<file path="src/rtl/sum_seq_pkg.sv">
// Shared encodings and default widths for the sequential sum-of-first-N arbiter.
// Optional overflow flag is controlled by the SUM_OVF_EN macro in the users of this package.
package sum_seq_pkg;

  localparam int DEF_WN = 4;
  localparam int DEF_WS = 7;

  typedef enum logic [1:0] {
    ST_IDLE = 2'd0,
    ST_RUN  = 2'd1,
    ST_DONE = 2'd2
  } state_e;

endpackage

</file>
<file path="src/rtl/sum_seq_arbiter_if.sv">
// Requester-side bundle of sum_seq_arbiter: two request/operand pairs and the shared result.
// SUM_OVF_EN adds the sticky overflow flag ovf.
interface sum_seq_arbiter_if
  import sum_seq_pkg::*;
#(
  parameter int WN = DEF_WN,
  parameter int WS = DEF_WS
);

  logic          req0;
  logic [WN-1:0] n0;
  logic          req1;
  logic [WN-1:0] n1;
  logic          gnt0;
  logic          gnt1;
  logic          busy;
  logic          owner;
  logic          done0;
  logic          done1;
  logic [WS-1:0] sum;
`ifdef SUM_OVF_EN
  logic          ovf;
`endif

  modport master (
    output req0, n0, req1, n1,
`ifdef SUM_OVF_EN
    input  ovf,
`endif
    input  gnt0, gnt1, busy, owner, done0, done1, sum
  );

  modport slave (
    input  req0, n0, req1, n1,
`ifdef SUM_OVF_EN
    output ovf,
`endif
    output gnt0, gnt1, busy, owner, done0, done1, sum
  );

endinterface

</file>
<file path="src/rtl/sum_seq_arbiter_rr_arb2.sv">
// Two-way round-robin pick: on contention the requester that was not served last wins.
module rr_arb2 (
  input  logic [1:0] req,
  input  logic       update,
  input  logic       last,
  output logic [1:0] win,
  output logic       last_nxt
);

  logic [1:0] pick;

  always_comb begin
    pick = 2'b00;
    case (req)
      2'b01:   pick = 2'b01;
      2'b10:   pick = 2'b10;
      2'b11:   pick = last ? 2'b01 : 2'b10;
      default: pick = 2'b00;
    endcase
    win      = update ? pick : 2'b00;
    last_nxt = last;
    if (win[0]) begin
      last_nxt = 1'b0;
    end else if (win[1]) begin
      last_nxt = 1'b1;
    end
  end

endmodule

</file>
<file path="src/rtl/sum_seq_arbiter.sv">
// Shared-adder engine computing 1+2+...+N for one of two round-robin requesters, one add per clock.
// Define SUM_OVF_EN to add a sticky carry-out flag (bus.ovf) cleared at each acceptance.
module sum_seq_arbiter
  import sum_seq_pkg::*;
#(
  parameter int WN = DEF_WN,
  parameter int WS = DEF_WS
) (
  input logic              clk,
  input logic              rst_n,
  sum_seq_arbiter_if.slave bus
);

  state_e        state_q, state_d;
  logic [WN-1:0] nreg_q, nreg_d;
  logic [WN:0]   cnt_q, cnt_d;
  logic [WS-1:0] acc_q, acc_d;
  logic [WS-1:0] sum_q, sum_d;
  logic          gnt0_q, gnt0_d;
  logic          gnt1_q, gnt1_d;
  logic          done0_q, done0_d;
  logic          done1_q, done1_d;
  logic          busy_q, busy_d;
  logic          owner_q, owner_d;
  logic          last_q, last_d;
  logic          arb_update;
  logic [1:0]    win;
`ifdef SUM_OVF_EN
  logic          ovf_q, ovf_d;
  logic [WS:0]   add_ext;
`endif

  // Arbitration only happens from IDLE; DONE deliberately lets the finished job drain first.
  assign arb_update = (state_q == ST_IDLE) && (bus.req0 || bus.req1);

  rr_arb2 u_arb (
    .req      ({bus.req1, bus.req0}),
    .update   (arb_update),
    .last     (last_q),
    .win      (win),
    .last_nxt (last_d)
  );

  always_comb begin
    state_d = state_q;
    nreg_d  = nreg_q;
    cnt_d   = cnt_q;
    acc_d   = acc_q;
    sum_d   = sum_q;
    owner_d = owner_q;
    gnt0_d  = 1'b0;
    gnt1_d  = 1'b0;
    done0_d = 1'b0;
    done1_d = 1'b0;
`ifdef SUM_OVF_EN
    ovf_d   = ovf_q;
    add_ext = {1'b0, acc_q} + (WS+1)'(cnt_q);
`endif
    case (state_q)
      ST_IDLE: begin
        if (arb_update) begin
          owner_d = win[1];
          nreg_d  = win[1] ? bus.n1 : bus.n0;
          acc_d   = '0;
          cnt_d   = (WN+1)'(1);
          gnt0_d  = win[0];
          gnt1_d  = win[1];
          state_d = ST_RUN;
`ifdef SUM_OVF_EN
          ovf_d   = 1'b0;
`endif
        end
      end
      ST_RUN: begin
        // cnt is one bit wider than N so that N at its maximum still terminates.
        if (cnt_q <= {1'b0, nreg_q}) begin
`ifdef SUM_OVF_EN
          acc_d = add_ext[WS-1:0];
          if (add_ext[WS]) begin
            ovf_d = 1'b1;
          end
`else
          acc_d = acc_q + WS'(cnt_q);
`endif
          cnt_d = cnt_q + (WN+1)'(1);
        end else begin
          sum_d   = acc_q;
          done0_d = ~owner_q;
          done1_d = owner_q;
          state_d = ST_DONE;
        end
      end
      ST_DONE: state_d = ST_IDLE;
      default: state_d = ST_IDLE;
    endcase
    busy_d = (state_d != ST_IDLE);
  end

  always_ff @(posedge clk or negedge rst_n) begin
    if (!rst_n) begin
      state_q <= ST_IDLE;
      nreg_q  <= '0;
      cnt_q   <= '0;
      acc_q   <= '0;
      sum_q   <= '0;
      gnt0_q  <= 1'b0;
      gnt1_q  <= 1'b0;
      done0_q <= 1'b0;
      done1_q <= 1'b0;
      busy_q  <= 1'b0;
      owner_q <= 1'b0;
      last_q  <= 1'b1;
`ifdef SUM_OVF_EN
      ovf_q   <= 1'b0;
`endif
    end else begin
      state_q <= state_d;
      nreg_q  <= nreg_d;
      cnt_q   <= cnt_d;
      acc_q   <= acc_d;
      sum_q   <= sum_d;
      gnt0_q  <= gnt0_d;
      gnt1_q  <= gnt1_d;
      done0_q <= done0_d;
      done1_q <= done1_d;
      busy_q  <= busy_d;
      owner_q <= owner_d;
      last_q  <= last_d;
`ifdef SUM_OVF_EN
      ovf_q   <= ovf_d;
`endif
    end
  end

  assign bus.gnt0  = gnt0_q;
  assign bus.gnt1  = gnt1_q;
  assign bus.done0 = done0_q;
  assign bus.done1 = done1_q;
  assign bus.busy  = busy_q;
  assign bus.owner = owner_q;
  assign bus.sum   = sum_q;
`ifdef SUM_OVF_EN
  assign bus.ovf   = ovf_q;
`endif

endmodule

</file>
<file path="src/flat_wrapper.sv">
// flat-port wrapper written by rule: the top's interface ports become plain ports
module sum_seq_arbiter_flat import sum_seq_pkg::*;
#(
  parameter int WN = DEF_WN,
  parameter int WS = DEF_WS
)
  (clk, rst_n, bus_req0, bus_n0, bus_req1, bus_n1, bus_gnt0, bus_gnt1, bus_busy, bus_owner, bus_done0, bus_done1, bus_sum);
  sum_seq_arbiter_if #(.WN(WN), .WS(WS)) bus_i ();
  input logic clk;
  input logic rst_n;
  input wire logic [$bits(bus_i.req0)-1:0] bus_req0;
  input wire logic [$bits(bus_i.n0)-1:0] bus_n0;
  input wire logic [$bits(bus_i.req1)-1:0] bus_req1;
  input wire logic [$bits(bus_i.n1)-1:0] bus_n1;
  output wire logic [$bits(bus_i.gnt0)-1:0] bus_gnt0;
  output wire logic [$bits(bus_i.gnt1)-1:0] bus_gnt1;
  output wire logic [$bits(bus_i.busy)-1:0] bus_busy;
  output wire logic [$bits(bus_i.owner)-1:0] bus_owner;
  output wire logic [$bits(bus_i.done0)-1:0] bus_done0;
  output wire logic [$bits(bus_i.done1)-1:0] bus_done1;
  output wire logic [$bits(bus_i.sum)-1:0] bus_sum;
  assign bus_i.req0 = bus_req0;
  assign bus_i.n0 = bus_n0;
  assign bus_i.req1 = bus_req1;
  assign bus_i.n1 = bus_n1;
  assign bus_gnt0 = bus_i.gnt0;
  assign bus_gnt1 = bus_i.gnt1;
  assign bus_busy = bus_i.busy;
  assign bus_owner = bus_i.owner;
  assign bus_done0 = bus_i.done0;
  assign bus_done1 = bus_i.done1;
  assign bus_sum = bus_i.sum;
  sum_seq_arbiter #(.WN(WN), .WS(WS)) u_core (.clk(clk), .rst_n(rst_n), .bus(bus_i));
endmodule
</file>
<file path="config.mk">
export PLATFORM = asap7
export DESIGN_NAME = sum_seq_arbiter_flat
export DESIGN_NICKNAME = d
export VERILOG_FILES = /design/src/rtl/sum_seq_pkg.sv /design/src/rtl/sum_seq_arbiter_if.sv /design/src/rtl/sum_seq_arbiter_rr_arb2.sv /design/src/rtl/sum_seq_arbiter.sv /design/src/flat_wrapper.sv
export SDC_FILE = /design/constraint.sdc
export NUM_CORES = 1
export LEC_CHECK = 0
export ABC_AREA = 1
export BUFFER_PORTS_ARGS = -buffer_cell BUFx2_ASAP7_75t_R
export CAP_MARGIN = 40
export CORE_AREA = 1 1 12.2 6.9
export CORNER = BC
export DETAILED_ROUTE_END_ITERATION = 10
export DIE_AREA = 0 0 13.2 7.9
export PLACE_DENSITY_LB_ADDON = 0.1
export RECOVER_POWER = 100
export SETUP_SLACK_MARGIN = 30.0
export SYNTH_ARGS = -nofsm -noshare
export SYNTH_HDL_FRONTEND = slang
export SYNTH_HIERARCHICAL = 1
export SYNTH_MINIMUM_KEEP_SIZE = 0
export SYNTH_SLANG_ARGS = --single-unit
</file>
<file path="constraint.sdc">
# times in ps, capacitances in fF
create_clock -name clk -period 490 [get_ports clk]
set_input_delay 49 -clock clk [delete_from_list [all_inputs] [get_ports clk]]
set_output_delay 49 -clock clk [all_outputs]
set_load 0.5 [all_outputs]
</file>
==> results.sh, run 1 <==
export IMPL_critPathBufInv=2
export IMPL_finalSetupTns_ps=0
export IMPL_num_nets_final=290
export IMPL_p_leak_nw=16.7
export IMPL_fin_crit_sh_pct=50.7
export IMPL_ys_types=30
export IMPL_ant_nets=0
export IMPL_gp_congestion=0.508
export IMPL_cts_buffer_depth=2
export IMPL_core_sq_um=63.1
export IMPL_hold_ws_ps=22.7
export IMPL_wl_um=489
export IMPL_htree_levels=2
export IMPL_syn_area_sq_um=30.3
export IMPL_place_area_sq_um=33.3
export IMPL_final_instance_count_excl_fill=320
export IMPL_vias=1890
export IMPL_finalHoldViolations=0
export IMPL_postCtsHoldBufs=0
export IMPL_port_buffers=24
export IMPL_die_y_um=7.90
export IMPL_path_clk_slew_ps=15
export IMPL_tightest_slew_ps=114
export IMPL_synthArstFlopShare_pct=100
export IMPL_drc=0
export IMPL_die_area_sq_um=104
export IMPL_start_util_pct=48.0
export IMPL_path_cells="INVx11, OAI22x1, OAI21x1, AOI21x1, AOI21x1, BUFx2, NAND2x1, NAND2x1"
export IMPL_crit_path_start_kind="flop"
export IMPL_synth_avg_cell_area_sq_um=0.135
export IMPL_cts_buffers=5
export IMPL_crit_arrival_ps=276
export IMPL_peakVddDrop_mv=6.76
export IMPL_slowest_delay_ps=81
export IMPL_io_pins=25
export IMPL_skew_ps=2.02
export IMPL_initialDrtViolationCount=71
export IMPL_gr_total_overflow=0
export IMPL_netlist_top_cells_area="DFFASRHQNx1, NAND2x1, OAI21x1, INVx1, AOI21x1"
export IMPL_outcome="complete, no violations"
export IMPL_layout_drive_gt1_share_pct=25.5
export IMPL_viasPerCell=5.91
export IMPL_crit_path_end_kind="flop"
export IMPL_final_area_sq_um=34.0
export IMPL_grt_setup_unrepaired="no"
export IMPL_wl_per_cell_um=1.53
export IMPL_slew_headroom_pct=64.3
export IMPL_ys_seq_area_share_pct=40.1
export IMPL_yosysTopAreaCell="DFFASRHQNx1"
export IMPL_dr_pass1_iters=4
export IMPL_slew_violations=0
export IMPL_hpwlAfterDp_um=392
export IMPL_setup_viol=0
export IMPL_synth_top_flop_cell="DFFASRHQNx1"
export IMPL_grt_pass1_vias=1687
export IMPL_power_density_nw_per_um2=16200
export IMPL_dp_cells=312
export IMPL_period_needed_ps=248
export IMPL_post_cts_resized=0
export IMPL_die_w_um=13.2
export IMPL_netlist_instances=225
export IMPL_clk_latency_ps=41
export IMPL_grt_util_all_layers_pct=6.28
export IMPL_fmax_ghz=4.02
export IMPL_grt_pass1_wl_um=799
export IMPL_critPathSlowestCell="DFFASRHQNx1"
export IMPL_numClockSinks=32
export IMPL_cts_root_buf="BUFx4"
export IMPL_path_max_fanout=7
export IMPL_cts_tree="built"
export IMPL_total_power_w=0.000553
export IMPL_cts_setup_buffers=0
export IMPL_yosys_warnings=34
export IMPL_synth_top_cell_area_share_pct=40.1
export IMPL_path_class="reg2reg"
export IMPL_max_cap_viol_count=0
export IMPL_syn_to_final_growth_pct=12.5
export IMPL_rows=21
export IMPL_required_ps=518
export IMPL_cp_top_family="flip-flops"
export IMPL_min_path_type="in2async"
export IMPL_diodes=0
export IMPL_fillers=363
export IMPL_ys_ff_latch=32
export IMPL_grt_max_degree=33
-- through the flow --
step	worst slack [ps]	util (%)
final	242	54.0
after global routing	233	54.0
after CTS	250	54.2
after detailed placement	252	52.8
after global placement	249	52.5
after floorplan	293	-
-- Yosys cell counts (2+ instances only) --
cell,n
INVx2,4
INVx1,34
OAI22x1,3
NOR2x2,2
OA211x2,3
NAND2x2,5
NOR2x1,14
AND3x1,7
XOR2x2,4
AND2x2,6
NAND2x1,38
BUFx6f,3
BUFx2,4
AOI21x1,12
AOI22x1,2
INVx3,2
DFFASRHQNx1,32
BUFx12f,2
AO21x1,13
OA21x2,9
OAI21x1,17
-- sequential cells by signal, indices dropped and copies added, names as in the netlist, 2 cells and up --
name / flops
u_core/acc_q: 7
u_core/bus.sum: 7
u_core/cnt_q: 5
u_core/nreg_q: 4
u_core/state_q: 2
-- layer usage --
| layer | track usage [%] | routed length (um) |
|---|---|---|
| M7 | 0 | 0 |
| M6 | 0 | 0 |
| M5 | 2.10 | 13 |
| M4 | 2.63 | 44 |
| M3 | 9.94 | 187 |
| M2 | 16.4 | 243 |
-- path summary, 6_finish.rpt --
check / start / end / slack [ps] / depth (start not counted)
setup / recovery: u_core/cnt_q[1] / u_core/cnt_q[0] / 242 / 8
hold / removal: rst_n / u_core/nreg_q[3] / 23 / 1
setup reg to reg: u_core/cnt_q[1] / u_core/cnt_q[0] / 242 / 8
hold reg to reg: u_core/bus.owner / u_core/bus.done0 / 43 / 1
max in group asynchronous: rst_n / u_core/last_q / 422 / 1
min in group clk: bus_req1 / u_core/last_q / 28 / 3
-- power by group --
group          internal, W  switching [W]   total, W
combinational     0.000121       0.000177   0.000298
clock            0.0000417      0.0000335  0.0000752
sequential        0.000138      0.0000411   0.000180
total             0.000301       0.000252   0.000553
-- area by class of cell --
class	instances	area [sq um]	area share (%)
Sequential cell	32	12.1	35.6
Tap cell	42	1.22	3.60
Timing Repair Buffer	25	1.82	5.35
Multi-Input combinational cell	139	14.4	42.4
Inverter	42	2.14	6.30
Clock inverter	1	0.0729	0.214
Tie cell	32	1.40	4.11
Clock buffer	7	0.816	2.40
-- kinds of logic (layout without fill, tap and decap cells) --
| logic type | Yosys count | in the layout | share of synthesized area (%) |
|---|---|---|---|
| simple gates | 73 | 73 | 22.6 |
| flops | 32 | 32 | 40.1 |
| buf+inv | 53 | 75 | 11.9 |
| compound gates | 61 | 61 | 22.4 |
| fa+ha+maj | 1 | 1 | 0.674 |
| xor+xnor | 4 | 4 | 2.12 |
| other cells | 1 | 32 | 0.145 |
-- cells in the final DEF (no fill, tap or decap), drive strengths merged --
cell and instances:
NAND2 43, INV 43, DFFASRHQN 32, TIEHI 32
BUF 32, OAI21 17, NOR2 16, AO21 14
AOI21 12, OA21 9, AND3 7, AND2 7
XOR2 4, OAI22 3, OA211 3, AOI22 2
AOI211 1, FA 1
Note: power is estimated with default switching activity, not from simulation.
==> run 2: changes to the inputs <==
--- a/config.mk
+++ b/config.mk
@@ -5,13 +5,13 @@
 export SDC_FILE = /design/constraint.sdc
 export NUM_CORES = 1
 export LEC_CHECK = 0
-export ABC_AREA = 1
+export ABC_AREA = 0
 export BUFFER_PORTS_ARGS = -buffer_cell BUFx2_ASAP7_75t_R
 export CAP_MARGIN = 40
-export CORE_AREA = 1 1 12.2 6.9
+export CORE_AREA = 1 1 11.3 6.4
 export CORNER = BC
 export DETAILED_ROUTE_END_ITERATION = 10
-export DIE_AREA = 0 0 13.2 7.9
+export DIE_AREA = 0 0 12.3 7.4
 export PLACE_DENSITY_LB_ADDON = 0.1
 export RECOVER_POWER = 100
 export SETUP_SLACK_MARGIN = 30.0
==> constraint.sdc (replaced) <==
# times in ps, capacitances in fF
create_clock -name clk -period 230 [get_ports clk]
set_input_delay 23 -clock clk [delete_from_list [all_inputs] [get_ports clk]]
set_output_delay 23 -clock clk [all_outputs]
set_load 0.5 [all_outputs]
==> results.sh, run 2 <==
export IMPL_regArea_sq_um=12.1
export IMPL_port_buffers=24
export IMPL_yosys_warnings=34
export IMPL_die_w_um=12.3
export IMPL_dr_pass1_iters=2
export IMPL_path_cells="INVx1, AO21x1, AO32x1, OA21x2, INVx1, BUFx4, OA21x2"
export IMPL_max_cap_viol_count=0
export IMPL_critPathSlowestCell="DFFASRHQNx1"
export IMPL_grt_pass1_vias=1568
export IMPL_rows=19
export IMPL_p_leak_nw=15.7
export IMPL_vias=1708
export IMPL_cts_buffer_depth=2
export IMPL_ys_types=32
export IMPL_cts_tree="built"
export IMPL_slew_headroom_pct=65.6
export IMPL_start_util_pct=48.6
export IMPL_ant_nets=0
export IMPL_diodes=0
export IMPL_min_path_type="in2async"
export IMPL_critPathBufInv=3
export IMPL_syn_area_sq_um=25.6
export IMPL_viasPerCell=5.93
export IMPL_grt_setup_unrepaired="yes"
export IMPL_skew_ps=2.71
export IMPL_die_area_sq_um=91.0
export IMPL_finalHoldViolations=1
export IMPL_crit_path_end_kind="flop"
export IMPL_fmax_ghz=4.62
export IMPL_gp_congestion=0.529
export IMPL_num_nets_final=262
export IMPL_ys_ff_latch=32
export IMPL_cp_top_family="compound AO/OA/AOI/OAI gates"
export IMPL_hpwlAfterDp_um=298
export IMPL_grt_util_all_layers_pct=6.00
export IMPL_path_max_fanout=5
export IMPL_fillers=298
export IMPL_synth_top_cell_area_share_pct=47.4
export IMPL_crit_arrival_ps=243
export IMPL_layout_common_cells="BUFx2, DFFASRHQNx1, TIEHIx1"
export IMPL_synthArstFlopShare_pct=100
export IMPL_netlist_top_cells_area="DFFASRHQNx1, NAND2x1, OA21x2, INVx1, AOI21x1"
export IMPL_initialDrtViolationCount=12
export IMPL_cts_buffers=5
export IMPL_finalSetupTns_ps=0
export IMPL_ys_seq_area_share_pct=47.4
export IMPL_syn_to_final_growth_pct=22.9
export IMPL_power_density_nw_per_um2=42400
export IMPL_final_common_cell="BUFx2"
export IMPL_outcome="complete, but fails checks"
export IMPL_slowest_delay_ps=58
export IMPL_yosysTopAreaCell="DFFASRHQNx1"
export IMPL_fin_ws_ps=13.3
export IMPL_fin_crit_sh_pct=94.2
export IMPL_slew_violations=0
export IMPL_grt_max_degree=33
export IMPL_yosysMostFrequentCell="DFFASRHQNx1"
export IMPL_numClockSinks=32
export IMPL_setup_viol=0
export IMPL_period_needed_ps=217
export IMPL_path_clk_slew_ps=21
export IMPL_synth_commonest_cells="DFFASRHQNx1, INVx1, NAND2x1"
export IMPL_gr_total_overflow=0
export IMPL_io_pins=25
export IMPL_clk_latency_ps=36
export IMPL_die_y_um=7.40
export IMPL_total_power_w=0.00133
export IMPL_drc=0
export IMPL_peakVddDrop_mv=14.1
export IMPL_synth_top_flop_cell="DFFASRHQNx1"
export IMPL_cts_root_buf="BUFx2"
export IMPL_hold_ws_ps=-0.151
export IMPL_path_class="reg2reg"
export IMPL_postCtsHoldBufs=0
export IMPL_required_ps=256
export IMPL_crit_path_start_kind="flop"
export IMPL_synth_avg_cell_area_sq_um=0.148
export IMPL_multi_input_area_sq_um=10.7
export IMPL_grt_pass1_wl_um=678
export IMPL_layout_drive_gt1_share_pct=39.6
export IMPL_netlist_instances=173
export IMPL_core_sq_um=52.6
export IMPL_place_ws_ps=6.84
export IMPL_failed_checks="negative hold slack"
export IMPL_htree_levels=2
export IMPL_wl_per_cell_um=1.43
export IMPL_tightest_slew_ps=110
export IMPL_wl_um=411
[run 2: final timing paths]
path,cells after the start,from,slack (ps),to
worst max-delay path,7,u_core/cnt_q[0],13,u_core/cnt_q[0]
worst min-delay path,1,rst_n,-0.2,u_core/nreg_q[1]
worst max register to register,7,u_core/cnt_q[0],13,u_core/cnt_q[0]
worst min register to register,1,u_core/nreg_q[1],41,u_core/nreg_q[1]
max in group asynchronous,1,rst_n,188,u_core/last_q
min in group clk,3,bus_req1,7,u_core/bus.gnt0
[run 2: area by class of cell]
| cell class | instances | share of cell area [%] |
|---|---|---|
| sequential | 32 | 38.6 |
| multi-input combinational | 100 | 34.2 |
| timing repair buffer | 47 | 12.3 |
| tie | 32 | 4.45 |
| inverter | 30 | 4.31 |
| tap | 38 | 3.52 |
| clock buffer | 7 | 2.27 |
| clock inverter | 1 | 0.232 |
| timing repair inverter | 1 | 0.139 |
[run 2: metal layers]
| metal | global-route usage (%) | vias up | wire, um |
|---|---|---|---|
| M5 | 1.65 | 0 | 11 |
| M6 | 0 | 0 | 0 |
| M2 | 13.3 | 961 | 175 |
| M4 | 2.64 | 12 | 34 |
| M7 | 0 | - | 0 |
| M3 | 11.9 | 63 | 190 |
| M1 | - | 672 | - |
[run 2: logic make-up (layout without fill, tap and decap cells)]
group                      after synthesis  after routing  synth area share [%]
DFF                                     32             32                  47.4
and+or+nand+nor                         43             43                  15.0
adders and majority gates                6              6                  3.36
other                                    1             32                 0.171
buffers and inverters                   40             86                  10.4
xor gates and xnor gates                 3              3                  1.88
AOI/OAI and AO/OA                       48             48                  21.8
[run 2: metrics by stage]
stage / instances / utilization [%] / hold slack (ps) / instance area, sq um
global route: 288 / 59.8 / 2.38 / 31.4
detailed placement: 263 / 55.5 / 41.1 / 29.2
floorplan: 204 / - / -2.79 / 27.0
finish: 288 / 59.8 / -0.151 / 31.4
CTS: 283 / 59.3 / 2.34 / 31.2
global placement: 263 / 55.5 / 39.5 / 29.2
[run 2: what timing repair did]
item,in CTS,in global routing
endpoints found under the setup margin,20,24
resized for setup,2,1
cloned,1,0
setup buffers,11,5
pin swaps,8,5
[run 2: where the power goes]
group / internal [W] / switching [W] / total (W)
combinational: 0.000422 / 0.000379 / 0.000801
sequential: 0.000321 / 0.0000690 / 0.000390
clock: 0.0000705 / 0.0000718 / 0.000142
==> run 3: changes to the inputs <==
--- a/config.mk
+++ b/config.mk
@@ -8,13 +8,13 @@
 export ABC_AREA = 0
 export BUFFER_PORTS_ARGS = -buffer_cell BUFx2_ASAP7_75t_R
 export CAP_MARGIN = 40
-export CORE_AREA = 1 1 11.3 6.4
+export CORE_AREA = 1 1 13.6 7.6
 export CORNER = BC
 export DETAILED_ROUTE_END_ITERATION = 10
-export DIE_AREA = 0 0 12.3 7.4
+export DIE_AREA = 0 0 14.6 8.6
 export PLACE_DENSITY_LB_ADDON = 0.1
 export RECOVER_POWER = 100
-export SETUP_SLACK_MARGIN = 30.0
+export SETUP_SLACK_MARGIN = 20.0
 export SYNTH_ARGS = -nofsm -noshare
 export SYNTH_HDL_FRONTEND = slang
 export SYNTH_HIERARCHICAL = 1
==> results.sh, run 3 (same netlist as run 2, synthesis figures left out) <==
export IMPL_die_w_um=14.6
export IMPL_finalHoldViolations=0
export IMPL_wl_per_cell_um=1.53
export IMPL_rows=24
export IMPL_fin_ws_ps=10.9
export IMPL_reg2reg_from="u_core/cnt_q[0]"
export IMPL_required_ps=258
export IMPL_ant_nets=0
export IMPL_r2r_end="u_core/acc_q[5]"
export IMPL_cts_root_buf="BUFx4"
export IMPL_crit_arrival_ps=247
export IMPL_slew_violations=0
export IMPL_hold_ws_ps=3.93
export IMPL_skew_ps=2.28
export IMPL_vias=1668
export IMPL_power_density_nw_per_um2=42500
export IMPL_grt_util_all_layers_pct=4.63
export IMPL_fmax_ghz=4.56
export IMPL_grt_pass1_wl_um=705
export IMPL_ff2ff_setup_slack_ps=11
export IMPL_cts_tree="built"
export IMPL_grt_pass1_vias=1479
export IMPL_cts_buffers=5
export IMPL_htree_levels=2
export IMPL_path_class="reg2reg"
export IMPL_setup_viol=0
export IMPL_numClockSinks=32
export IMPL_io_pins=25
export IMPL_hpwlAfterDp_um=338
export IMPL_num_nets_final=259
export IMPL_slew_headroom_pct=75.6
export IMPL_dr_pass1_iters=3
export IMPL_place_ws_ps=3.97
export IMPL_viasPerCell=5.65
export IMPL_tightest_slew_ps=78.1
export IMPL_wl_um=450
export IMPL_die_area_sq_um=126
export IMPL_peakVddDrop_mv=6.88
export IMPL_crit_path_start_kind="flop"
export IMPL_clk_latency_ps=41
export IMPL_port_buffers=24
export IMPL_worst_r2r_path_depth=8
export IMPL_gr_total_overflow=0
export IMPL_drc=0
export IMPL_syn_to_final_growth_pct=24.0
export IMPL_core_sq_um=81.2
export IMPL_initialDrtViolationCount=38
export IMPL_period_needed_ps=219
export IMPL_grt_setup_unrepaired="yes"
export IMPL_total_power_w=0.00135
export IMPL_fin_crit_sh_pct=95.3
export IMPL_gp_congestion=0.494
export IMPL_path_max_fanout=4
export IMPL_path_clk_slew_ps=16
export IMPL_grt_max_degree=22
export IMPL_holdPathEnd="u_core/bus.gnt0"
export IMPL_finalSetupTns_ps=0
export IMPL_crit_path_end_kind="flop"
export IMPL_diodes=0
export IMPL_post_cts_resized=0
export IMPL_hold_path_depth=3
export IMPL_layout_common_cells="BUFx2, DFFASRHQNx1, TIEHIx1"
export IMPL_die_y_um=8.60
export IMPL_hp_start="bus_req1"
export IMPL_cts_buffer_depth=2
export IMPL_start_util_pct=31.5
export IMPL_layout_drive_gt1_share_pct=39.7
export IMPL_p_leak_nw=15.6
export IMPL_max_cap_viol_count=0
export IMPL_fillers=441
export IMPL_min_path_type="in2reg"
export IMPL_outcome="complete, no violations"
run 3: routing by layer:
metal  global-route usage (%)  up-vias  wire (um)  part of all wire [%]
M7                          0        -          0                     0
M3                       6.34       44        169                    38
M4                       2.23       22         28                   6.2
M5                       2.66        0         23                   5.1
M1                          -      666          -                     -
M2                       12.0      936        230                    51
M6                          0        0          0                     0
run 3: final cells by class:
class	count	area [sq um]	share of cell area (%)
multi-input combinational	100	10.7	33.9
tie	32	1.40	4.41
clock buffer	8	1.15	3.63
timing repair inverter	1	0.0437	0.138
timing repair buffer	44	3.38	10.7
inverter	30	1.49	4.69
tap	48	1.40	4.41
sequential	32	12.1	38.2
run 3: timing repair:
item | in CTS | in global routing
endpoints found under the hold margin | 19 | 1
hold buffers | 1 | 1
cloned | 0 | 1
setup buffers | 7 | 3
setup endpoints to repair | 17 | 13
pin swaps | 6 | 3
run 3: metrics by stage:
step	instances	utilization (%)	instance area (sq um)
floorplan	204	-	26.9
global placement	274	36.5	29.6
detailed placement	274	36.5	29.6
CTS	290	39.0	31.6
global route	295	39.1	31.7
finish	295	39.1	31.7
run 3: critical path, stage by stage, from the launching register on:
cell,delay [ps]
DFFASRHQNx1,48
BUFx2,23
INVx1,10
AO21x1,14
AO32x1,26
OA21x2,30
BUFx2,22
OR3x1,13
AND3x1,18
run 3: how the worst max path moves through the flow:
stage	from	endpoint
4_1_cts	u_core/cnt_q[1]	u_core/acc_q[6]
6_report	u_core/cnt_q[0]	u_core/acc_q[5]
2_1_floorplan	u_core/cnt_q[1]	u_core/acc_q[6]
3_5_place_dp	u_core/cnt_q[0]	u_core/acc_q[6]
5_1_grt	u_core/cnt_q[0]	u_core/bus.done0
3_3_place_gp	u_core/cnt_q[0]	u_core/acc_q[6]
run 3: power breakdown:
group          internal, W  total, W  switching (W)
sequential        0.000323  0.000391      0.0000681
combinational     0.000373  0.000754       0.000381
clock             0.000130  0.000205      0.0000751
